<file path="config.mk">
export PLATFORM = asap7
export DESIGN_NAME = fifo_drain_serializer
export DESIGN_NICKNAME = d
export VERILOG_FILES = /design/src/rtl/fifo_drain_serializer.sv
export SDC_FILE = /design/constraint.sdc
export NUM_CORES = 1
export LEC_CHECK = 0
export BUFFER_PORTS_ARGS = -buffer_cell BUFx2_ASAP7_75t_R
export CORE_ASPECT_RATIO = 0.7
export CORE_MARGIN = 1.2
export CORE_UTILIZATION = 51
export CORNER = BC
export CTS_CLUSTER_DIAMETER = 40
export DETAILED_ROUTE_END_ITERATION = 10
export HOLD_SLACK_MARGIN = 2.0
export MAX_ROUTING_LAYER = M5
export PLACE_DENSITY = 0.82
export SLEW_MARGIN = 10
export SYNTH_ARGS = -nofsm -noshare
export SYNTH_HDL_FRONTEND = slang
export SYNTH_SLANG_ARGS = --single-unit
</file>
<file path="constraint.sdc">
# times in ps, capacitances in fF
create_clock -name clk -period 175 [get_ports clk]
set_input_delay 8.75 -clock clk [delete_from_list [all_inputs] [get_ports clk]]
set_output_delay 8.75 -clock clk [all_outputs]
set_load 1 [all_outputs]
</file>
<file path="src/rtl/fifo_drain_serializer.sv">
// Pops FIFO words and streams them LSB-first as narrow beats with burst framing.
// Optional DRAIN_WORD_COUNT_EN adds a free-running completed-word counter.
module fifo_drain_serializer #(
    parameter int DATA_WIDTH  = 32,
    parameter int OUT_WIDTH   = 8,
    parameter int BURST_WORDS = 4
) (
    input  logic                  clk,
    input  logic                  rst_n,
    input  logic                  drain_en,
    input  logic [DATA_WIDTH-1:0] fifo_front,
    input  logic                  fifo_empty,
    output logic                  fifo_dequeue,
    output logic [OUT_WIDTH-1:0]  out_data,
    output logic                  out_valid,
    input  logic                  out_ready,
    output logic                  out_last,
    output logic                  busy
`ifdef DRAIN_WORD_COUNT_EN
    ,
    output logic [31:0]           words_sent
`endif
);

    localparam int BEATS = DATA_WIDTH / OUT_WIDTH;
    localparam int BW = (BEATS > 1) ? $clog2(BEATS) : 1;
    localparam int CW = (BURST_WORDS > 1) ? $clog2(BURST_WORDS) : 1;
    localparam logic [BW-1:0] BEAT_LAST  = BW'(BEATS - 1);
    localparam logic [CW-1:0] BURST_LAST = CW'(BURST_WORDS - 1);

    typedef enum logic {
        IDLE,
        SEND
    } state_e;

    state_e                state_q, state_d;
    logic [DATA_WIDTH-1:0] shift_q, shift_d;
    logic [BW-1:0]         beat_q, beat_d;
    logic [CW-1:0]         burst_q, burst_d;

    logic hs;
    logic fin;
    logic done;
    logic load;

    assign hs   = (state_q == SEND) & out_ready;
    assign fin  = (beat_q == BEAT_LAST);
    assign done = hs & fin;
    // A new word may replace the current one on its final handshake.
    assign load = rst_n & drain_en & ~fifo_empty &
                  ((state_q == IDLE) | done);

    assign fifo_dequeue = load;
    assign out_valid    = (state_q == SEND);
    assign busy         = (state_q != IDLE);
    assign out_data     = shift_q[OUT_WIDTH-1:0];
    assign out_last     = out_valid & fin &
                          ((burst_q == BURST_LAST) | fifo_empty | ~drain_en);

    always_comb begin
        state_d = state_q;
        shift_d = shift_q;
        beat_d  = beat_q;
        burst_d = burst_q;
        if (load) begin
            state_d = SEND;
            shift_d = fifo_front;
            beat_d  = '0;
        end else if (hs) begin
            shift_d = shift_q >> OUT_WIDTH;
            if (fin) begin
                state_d = IDLE;
                beat_d  = '0;
            end else begin
                beat_d = beat_q + 1'b1;
            end
        end
        if (done) begin
            burst_d = out_last ? '0 : burst_q + 1'b1;
        end
    end

    always_ff @(posedge clk) begin
        if (!rst_n) begin
            state_q <= IDLE;
            shift_q <= '0;
            beat_q  <= '0;
            burst_q <= '0;
        end else begin
            state_q <= state_d;
            shift_q <= shift_d;
            beat_q  <= beat_d;
            burst_q <= burst_d;
        end
    end

`ifdef DRAIN_WORD_COUNT_EN
    logic [31:0] words_q;

    always_ff @(posedge clk) begin
        if (!rst_n) begin
            words_q <= '0;
        end else if (done) begin
            words_q <= words_q + 32'd1;
        end
    end

    assign words_sent = words_q;
`endif

endmodule
</file>
==> metrics.md, run 1 <==
| Metric | Value |
|---|---|
| Status | finished clean |
| Flop pwr share | 50.6% |
| Primary FF master, synth | DFFHQNx1 |
| M2 WL | 264 µm |
| Comb pwr share | 26.1% |
| Simple-gate share of the synthesized area | 31.01% |
| Synth-to-layout area growth | 20.85% |
| I/O Buffers | 48 |
| Final slew viol count | 0 |
| Htree depth | 2 |
| Reg2reg start | beat_q[1]$_SDFFE_PP0P_ |
| Mapped Nets | 319 |
| ANT nets after route | 0 |
| Yosys warns | 1 |
| Peak supply drop | 5.392 mV |
| I/O pin count | 49 |
| Start point of the worst hold path | fifo_front[24] |
| Yosys top cell by area | DFFHQNx1 |
| Diode count | 0 |
| Largest family of logic cells by synthesized area | simple AND/OR/NAND/NOR gates |
| FF+latch count, synth | 37 |
| Critical path peak fanout | 9 |
| Hold endpoint | shift_q[24]$_SDFFE_PN0P_ |
| M4 WL post-DR | 65 µm |
| Final worst-path cycle share | 97.91% |
| DR WL M3 | 343 µm |
| Xor and xnor area share after synthesis | 0.4880% |
| Async S/R FF share, synth | 0% |
| Total of max-cap violations | 0 |
| CTS Buf Count | 5 |
| DR DRC count | 0 |
| Final Hold Fails | 0 |
| Slew @ Worst Pin | 54.27 ps |
| Max Clock Freq | 5836 MHz |
| Type of the worst min-delay path | primary input to register |
| Clk Latency, worst-skew pair | 38 ps |
| Adder-Cell Fraction of Synth Area | 0% |
| Setup WS pre-CTS | 8.063 ps |
| Vias in the first global route | 2631 |
| CTS tree | done |
| Crit path kind | register to primary output |
| Die ar. | 109.3 µm² |
| Crit end category | primary output |
| Final std cells w/o fill | 396 |
| Grt total ovfl | 0 |
| Post-synthesis compound-gate area fraction | 23.11% |
| Vias per cell | 6.947 |
| Setup ws final | 3.659 ps |
| Dpl cells | 368 |
| Share of cells above drive strength 1 | 53.45% |
| TritonCTS Sinks | 37 |
| Tot Pwr | 707.6 µW |
| Core box area | 61.59 µm² |
| DR iter-0 viols | 70 |
| Routed wire length | 699 µm |
| CTS max path bufs | 2 |
| P_leak | 0.02777 µW |
| RSZ-0062 raised after global routing | yes |
| Worst-path clk slew | 24 ps |
| GR Util All Layers | 10.18% |
| Hold depth | 4 |
| Netlist cell types | 25 |
| P_sw | 191.3 µW |
| DR WL/cell | 1.765 µm |
| CP required | 166 ps |
| First-pass iteration count of the detailed router | 4 |
| Initial core utilization | 53.36% |
| DIE WIDTH | 11.99 µm |
| Largest net degree at the start of global routing | 26 |
| Share of the synthesized area in the top cell type | 32.83% |
| Die outline height | 9.116 µm |
| Layout Nets | 384 |
| Relative slew slack | 83.04% |
| Sw frac | 27.03% |
| Min Clock Period, post-route | 171.3 ps |
| First-pass GRT wire length | 1.128 mm |
| Total number of vias | 2751 |
| Site Rows | 24 |
| Share of the yosys chip area belonging to registers | 32.83% |
| Syn Area/Cell | 0.1165 µm² |
| R2R cell count | 6 |
| Routability Congestion | 0.5842 |
| Fin util | 64.49% |
| Worst Skew | 2.361 ps |
| FF-to-FF setup slack | 5 ps |
| Clk root buf | BUFx2 |
| Crit start category | register |
| # setup viols final | 0 |
| Critical Path AT | 163 ps |
| Detail Placement HPWL | 481.5 µm |
| Reg2reg end | shift_q[13]$_SDFFE_PN0P_ |
| Layout fillers | 337 |
| Top post-synthesis cells by area | DFFHQNx1 (33%), OR3x1 (19%), OA211x2 (17%) |
| Syn Std Cell Area | 32.86 µm² |
| Hold WS | 4.931 ps |
| Int Pwr | 516.3 µW |
| Clk pwr share | 23.2% |
| Syn Inst Count | 282 |
| PD cells | 17820 nW/µm² |
==> through the flow <==
step | TNS, ps | instance area, µm²
global placement | 0 | 37.46
CTS | 0 | 39.38
detailed placement | 0 | 37.46
global route | -5.957 | 39.72
floorplan | 0 | 32.88
finish | 0 | 39.72
==> synth_stat cells, types with 2 or more instances <==
cell type,instances
BUFx2,22
AO32x1,8
OAI21x1,2
AND2x2,28
OA21x2,2
BUFx3,5
DFFHQNx1,37
AOI21x1,2
INVx3,2
NAND2x2,2
INVx1,33
AND4x1,2
NAND2x1,2
OA211x2,49
BUFx6f,3
AO21x1,2
OR3x1,73
==> metal layers <==
metal,vias to the layer above,global-route usage (%),part of all wire [%]
M1,1120,-,-
M2,1434,16.41,38
M3,166,16.87,49
M4,31,2.525,9.3
M5,0,1.992,3.6
M6,0,-,0
M7,-,-,0
==> timing repair <==
item / CTS / global route
setup buffers: 3 / 2
pin swaps: 3 / 1
hold buffers: 16 / 0
hold endpoints to repair: 8 / 0
gates resized for setup: 0 / 4
endpoints found under the setup margin: 1 / 2
==> state kept, by name (all words and copies together) (netlist names) <==
signal,flops
beat_q,2
busy,1
burst_q,2
shift_q,32
==> worst max-delay path by stage <==
stage / startpoint / slack, ps / endpoint
floorplan: busy$_SDFFE_PN0P_ / 0.2 / shift_q[17]$_SDFFE_PN0P_
global placement: busy$_SDFFE_PN0P_ / 10 / shift_q[3]$_SDFFE_PN0P_
detailed placement: busy$_SDFFE_PN0P_ / 8 / shift_q[3]$_SDFFE_PN0P_
CTS: beat_q[0]$_SDFFE_PP0P_ / 3 / out_last
global route: beat_q[1]$_SDFFE_PP0P_ / -2 / fifo_dequeue
finish: beat_q[0]$_SDFFE_PP0P_ / 4 / fifo_dequeue
==> power by group through the flow <==
| stage | sequential [µW] | combinational [µW] | clock (µW) |
|---|---|---|---|
| after global routing | 360 | 194 | 172 |
| after CTS | 358 | 182 | 165 |
| after global placement | 371 | 172 | 0 |
| after detailed placement | 371 | 174 | 0 |
| final | 358 | 185 | 164 |
| after floorplan | 371 | 135 | 0 |
==> layout make-up <==
type                    instances  area, µm²  share of cell area (%)
flip-flops and latches         37      10.80                   27.20
repair buffers                 88      7.334                   18.47
well taps                      48      1.400                   3.524
multi-input cells             179      17.95                   45.19
clock buffers                   8     0.5832                   1.468
inverters                      36      1.648                   4.148
==> logic make-up (layout without fill, tap and decap cells) <==
kind of cell | Yosys count | after routing
flip-flops | 37 | 37
buffers and inverters | 66 | 132
AND/OR/NAND/NOR | 112 | 112
XOR/XNOR | 1 | 1
AO/OA/AOI/OAI | 66 | 66
==> placed cells by master (no fill, tap or decap), types with 2 or more instances in the layout <==
master	instances
AOI21x1	2
BUFx3	15
NAND2x1	2
NAND2x2	2
AND2x2	28
OR3x1	73
AO21x1	2
DFFHQNx1	36
OA211x2	49
AO32x1	8
OAI21x1	2
AND4x1	2
INVx1	33
OA21x2	2
BUFx2	71
INVx3	2
BUFx6f	9
==> worst max-delay path, stage by stage, from the launching register on <==
cell and delay, ps:
DFFHQNx2 51, NOR2x2 14, NAND2x2 8, AO21x2 23, INVx3 11, BUFx2 15
(Power assumes the default switching activity.)
==> run 2: changes to the inputs <==
Settings changed: MAX_ROUTING_LAYER M5 to default.
Clock period 175 ps to 140 ps, I/O delays scaled along.
==> metrics.md, run 2 (synthesized netlist as in run 1, its figures left out) <==
| Metric | Value |
|---|---|
| Status | finished with violations |
| Failing checks | setup timing |
| Peak supply drop | 7.231 mV |
| Core box area | 61.59 µm² |
| Max reg flops | 32 |
| Placed cell area | 38.52 µm² |
| CP Capture Point | shift_q[23]$_SDFFE_PN0P_ |
| Comb pwr share | 28.6% |
| Int Pwr | 667.5 µW |
| Final worst-path cycle share | 126.7% |
| Layout Nets | 410 |
| CTS max path bufs | 2 |
| Regs by FF count | shift_q: 32 flops, beat_q: 2 flops, burst_q: 2 flops |
| Crit path buf inv count | 2 |
| Vias per cell | 7.064 |
| DR WL/cell | 1.825 µm |
| GR Util All Layers | 8.530% |
| CP required | 178 ps |
| Clk pwr share | 22.7% |
| Critical Path AT | 215 ps |
| Share of cells above drive strength 1 | 57.49% |
| Layout fillers | 319 |
| Slew @ Worst Pin | 57.09 ps |
| Initial core utilization | 53.36% |
| Hold depth | 3 |
| FF-to-FF setup slack | -37 ps |
| PD cells | 21420 nW/µm² |
| Total of max-cap violations | 0 |
| Total number of vias | 2981 |
| RSZ-0062 raised after global routing | yes |
| Vias in the first global route | 2700 |
| I/O pin count | 49 |
| Reg2reg end | shift_q[23]$_SDFFE_PN0P_ |
| Die ar. | 109.3 µm² |
| Site Rows | 24 |
| # setup viols final | 41 |
| M4 WL post-DR | 90 µm |
| Detail Placement HPWL | 487.7 µm |
| Crit path kind | register to register |
| Sw frac | 27.44% |
| Most frequent cells in the layout | BUFx2 (80), OR3x1 (73), OA211x2 (49) |
| Clk root buf | BUFx2 |
| Crit path from | beat_q[0]$_SDFFE_PP0P_ |
| Type of the worst min-delay path | primary input to register |
| First-pass GRT wire length | 1.204 mm |
| Worst Skew | 2.917 ps |
| DR DRC count | 0 |
| R2R cell count | 7 |
| Setup ws final | -37.33 ps |
| Worst path depth | 7 |
| Area taken by multi-input logic gates | 18.23 µm² |
| First-pass iteration count of the detailed router | 4 |
| Min Clock Period, post-route | 177.3 ps |
| P_sw | 252.4 µW |
| Crit start category | register |
| Synth-to-layout area growth | 30.70% |
| Crit end category | register |
| P_leak | 0.03176 µW |
| Final Hold Fails | 0 |
| I/O Buffers | 48 |
| Max Clock Freq | 5639 MHz |
| Sequential cell area | 10.82 µm² |
| Tot Pwr | 919.9 µW |
| CTS tree | done |
| Largest net degree at the start of global routing | 38 |
| Largest stage delay, worst path | 51 ps |
| Diode count | 0 |
| M2 WL | 286 µm |
| Final instance area | 42.95 µm² |
| DIE WIDTH | 11.99 µm |
| Clk Latency, worst-skew pair | 38 ps |
| Max stage delay cell, worst path | DFFHQNx2 |
| Grt total ovfl | 0 |
| Final slew viol count | 0 |
| Relative slew slack | 82.16% |
| Fin util | 69.74% |
| Worst-path clk slew | 24 ps |
| Critical path peak fanout | 15 |
| CTS Buf Count | 5 |
| TritonCTS Sinks | 37 |
| CP top delay family | simple AND/OR/NAND/NOR gates |
| DR iter-0 viols | 91 |
| Htree depth | 2 |
| CP Cell Sequence | NOR2x2 -> NAND2x2 -> BUFx6f -> BUFx3 -> OR3x1 -> AND2x2 -> OA211x2 |
| Routed wire length | 770 µm |
| Flop pwr share | 48.7% |
| ANT nets after route | 0 |
| Commonest non-fill, non-tap cell in the layout | BUFx2 |
| Routability Congestion | 0.5329 |
| Biggest register | shift_q |
| DR WL M3 | 364 µm |
| Reg2reg start | beat_q[0]$_SDFFE_PP0P_ |
| Die outline height | 9.116 µm |
[run 2: cell types whose count changed in the layout (fill, tap and decap cells not counted)]
cell and change:
AND2x2 -1, AND2x4 +1, AO21x1 -1, AO21x2 +1, BUFx2 +9, BUFx3 +1
BUFx4f +1, BUFx6f +14, DFFHQNx1 -1, DFFHQNx2 +1, INVx3 -1, INVx6 +1
NAND2x1 -1, NAND2x2 +2
[run 2: how the worst min path moves through the flow]
stage	startpoint	endpoint	slack, ps
CTS	fifo_front[26]	shift_q[26]$_SDFFE_PN0P_	2
finish	drain_en	busy$_SDFFE_PN0P_	7
global route	drain_en	busy$_SDFFE_PN0P_	6
floorplan	fifo_front[24]	shift_q[24]$_SDFFE_PN0P_	10
detailed placement	fifo_front[31]	shift_q[31]$_SDFFE_PN0P_	22
global placement	fifo_front[26]	shift_q[26]$_SDFFE_PN0P_	21
[run 2: area by class of cell]
type	count	share of cell area [%]
Clock buffer	8	1.358
Multi-Input combinational cell	180	42.43
Sequential cell	37	25.19
Timing Repair Buffer	113	23.83
Tap cell	48	3.259
Inverter	36	3.938
[run 2: worst register-to-register path, stage by stage (launching register included)]
cell	delay (ps)
DFFHQNx2	51
NOR2x2	15
NAND2x2	11
BUFx6f	14
BUFx3	21
OR3x1	27
AND2x2	14
OA211x2	24
[run 2: power groups by stage]
| stage | clock [µW] | combinational [µW] | sequential (µW) |
|---|---|---|---|
| floorplan | 0 | 169 | 464 |
| detailed placement | 0 | 226 | 464 |
| global placement | 0 | 224 | 464 |
| finish | 209 | 263 | 448 |
| CTS | 207 | 249 | 448 |
| global route | 219 | 274 | 449 |
[run 2: layer usage]
| layer | global-route usage (%) | vias up | part of all wire (%) |
|---|---|---|---|
| M2 | 18.85 | 1539 | 37 |
| M3 | 16.73 | 228 | 47 |
| M5 | 2.390 | 2 | 3.4 |
| M6 | 0 | 2 | 0 |
| M4 | 3.094 | 37 | 12 |
| M1 | - | 1173 | - |
| M7 | 0.2834 | - | 0.26 |
[run 2: what timing repair did]
action	4_1_cts	5_1_grt
setup endpoints to repair	38	41
pin swaps	22	7
setup buffers	7	4
hold endpoints to repair	8	1
gates cloned	4	3
hold buffers	23	1
resized for setup	10	15
[run 2: stage by stage]
step | TNS, ps | setup slack, ps | std cells | hold WS, ps
after floorplan | -1061 | -32.80 | 282 | 9.622
final | -1098 | -37.33 | 422 | 7.491
after detailed placement | -863.1 | -27.20 | 374 | 21.55
after global placement | -826.0 | -26.07 | 374 | 21.44
after CTS | -1077 | -34.29 | 415 | 2.176
after global routing | -1240 | -41.11 | 422 | 6.064
==> run 3: changes to the inputs <==
Settings changed: ABC_AREA from default to 1.
==> metrics.md, run 3 <==
| Metric | Value |
|---|---|
| Yosys top cell by area | DFFHQNx1 |
| Share of the synthesized area in the top cell type | 30.60% |
| Vias per cell | 5.795 |
| Worst Skew | 3.330 ps |
| Grt total ovfl | 0 |
| Routed wire length | 666 µm |
| Peak supply drop | 7.306 mV |
| Setup WS pre-CTS | -16.22 ps |
| Synth-to-layout area growth | 33.71% |
| GR Util All Layers | 7.535% |
| Failing checks | setup timing |
| TritonCTS Sinks | 37 |
| CP required | 133 ps |
| Min Clock Period, post-route | 163.0 ps |
| Placed cell area | 41.09 µm² |
| First-pass iteration count of the detailed router | 3 |
| CTS tree | done |
| ANT nets after route | 0 |
| Final std cells w/o fill | 448 |
| Status | finished with violations |
| Syn Inst Count | 297 |
| Largest stage delay, worst path | 46 ps |
| Setup ws final | -23.00 ps |
| Core box area | 66.70 µm² |
| CP Cell Sequence | BUFx3 -> AOI21x1 -> NOR2x1 -> BUFx6f -> BUFx6f |
| I/O pin count | 49 |
| Most frequent CP cell | BUFx6f |
| Site Rows | 25 |
| CTS max path bufs | 2 |
| Top post-synthesis cells by area | DFFHQNx1 (31%), OAI21x1 (17%), AOI21x1 (11%) |
| DIE WIDTH | 12.34 µm |
| Cell with the most instances after synthesis | INVx1 |
| Diode count | 0 |
| Syn Std Cell Area | 35.25 µm² |
| Dpl cells | 392 |
| # setup viols final | 37 |
| Clk Latency, worst-skew pair | 39 ps |
| Worst-path clk slew | 26 ps |
| Final Hold Fails | 0 |
| I/O Buffers | 48 |
| Final worst-path cycle share | 116.4% |
| Total number of vias | 2596 |
| Final slew viol count | 0 |
| Final instance area | 47.14 µm² |
| Die ar. | 115.4 µm² |
| Netlist cell types | 20 |
| Total of max-cap violations | 0 |
| Die outline height | 9.356 µm |
| Crit end category | primary output |
| Crit path buf inv count | 3 |
| Crit path kind | register to primary output |
| Crit start category | register |
| Share of cells above drive strength 1 | 37.94% |
| DR DRC count | 0 |
| CTS Buf Count | 5 |
| Layout Nets | 434 |
| M2 WL | 246 µm |
| First-pass GRT wire length | 1.137 mm |
| Initial core utilization | 52.85% |
| Max Clock Freq | 6135 MHz |
| M4 WL post-DR | 53 µm |
| Slew @ Worst Pin | 68.57 ps |
| Biggest register | shift_q |
| Most frequent cells in the layout | BUFx2 (92), INVx1 (60), OAI21x1 (51) |
| Relative slew slack | 78.57% |
| Yosys warns | 1 |
| DR WL/cell | 1.487 µm |
| Critical Path AT | 156 ps |
| Regs by FF count | shift_q: 32 flops, beat_q: 2 flops, burst_q: 2 flops |
| Primary FF master, synth | DFFHQNx1 |
| Vias in the first global route | 2617 |
| Routability Congestion | 0.5122 |
| DR WL M3 | 338 µm |
| CP top delay family | flip-flops |
| FF+latch count, synth | 37 |
| Htree depth | 2 |
| Largest net degree at the start of global routing | 29 |
| Max reg flops | 32 |
| Syn Area/Cell | 0.1187 µm² |
| Share of the yosys chip area belonging to registers | 30.60% |
| Max stage delay cell, worst path | DFFHQNx1 |
| DR iter-0 viols | 56 |
| Detail Placement HPWL | 467.9 µm |
| Synth cell count leaders | INVx1 (60), OAI21x1 (51), DFFHQNx1 (37), AOI21x1 (34), NOR2x1 (29) |
| RSZ-0062 raised after global routing | yes |
| PD cells | 21290 nW/µm² |
| Mapped Nets | 334 |
| Clk root buf | BUFx2 |
| Commonest non-fill, non-tap cell in the layout | BUFx2 |
| P_leak | 0.02942 µW |
| Critical path peak fanout | 2 |
| Async S/R FF share, synth | 0% |
| Type of the worst min-delay path | primary input to register |
==> run 3: cell types whose count changed in the layout (fill, tap and decap cells not counted), moves of 24 or more <==
cell     delta
NOR2x1     +25
AOI21x1    +32
NOR3x1     +24
OAI21x1    +49
OA211x2    -49
OR3x1      -73
INVx1      +27
AND2x2     -27
==> run 3: timing repair <==
action | 4_1_cts | 5_1_grt
setup buffers | 5 | 1
endpoints found under the hold margin | 33 | 0
gates cloned | 2 | 0
pin swaps | 11 | 7
endpoints found under the setup margin | 37 | 38
resized for setup | 29 | 2
hold buffers | 41 | 0
==> run 3: where the power goes <==
part | internal [µW] | leakage, µW | switching (µW)
logic | 133 | 0.0228 | 164
clock network | 131 | 0.000620 | 139
registers | 430 | 0.00605 | 7.00
==> run 3: worst register-to-register path: cells and delay by family (launching register included) <==
kind	cells	stage delay, ps
flops	1	47
buf+inv	4	52
simple gates	2	30
compound gates	2	23
==> run 3: metrics by stage <==
stage	power, µW	setup TNS (ps)	hold WS (ps)	util [%]
after floorplan	653.2	-902.6	12.15	-
after detailed placement	701.8	-391.0	25.40	61.60
after CTS	1005	-557.0	3.229	70.60
after global routing	1031	-823.6	3.068	70.67
after global placement	698.6	-332.8	25.05	61.60
final	1003	-621.5	3.704	70.67
==> run 3: final cells by class <==
| type | count | area (µm²) |
|---|---|---|
| multi-input combinational | 169 | 20.14 |
| fill | 346 | 19.57 |
| timing repair buffer | 121 | 11.07 |
| sequential | 37 | 10.79 |
| inverter | 63 | 2.858 |
| tap | 50 | 1.458 |
| clock buffer | 8 | 0.8311 |
==> run 3: final timing paths <==
check	cells after the start	start	endpoint	slack (ps)
setup / recovery	5	busy$_SDFFE_PN0P_	fifo_dequeue	-23
hold / removal	4	drain_en	burst_q[1]$_SDFFE_PN0P_	4
setup reg to reg	8	busy$_SDFFE_PN0P_	shift_q[20]$_SDFFE_PN0P_	-21
hold reg to reg	3	shift_q[8]$_SDFFE_PN0P_	shift_q[0]$_SDFFE_PN0P_	42
==> run 3: metal layers <==
layer / track usage, % / vias to the layer above / part of all wire [%]
M3: 15.27 / 101 / 51
M2: 15.74 / 1353 / 37
M1: - / 1115 / -
M7: 0 / - / 0
M4: 2.857 / 27 / 8.0
M5: 2.675 / 0 / 4.2
M6: 0 / 0 / 0
==> run 3: cells by family after synthesis <==
group                  after synthesis  synth area share, %
buffers and inverters               91                14.97
AOI/OAI and AO/OA                   90                29.49
and+or+nand+nor                     79                24.94
DFF                                 37                30.60
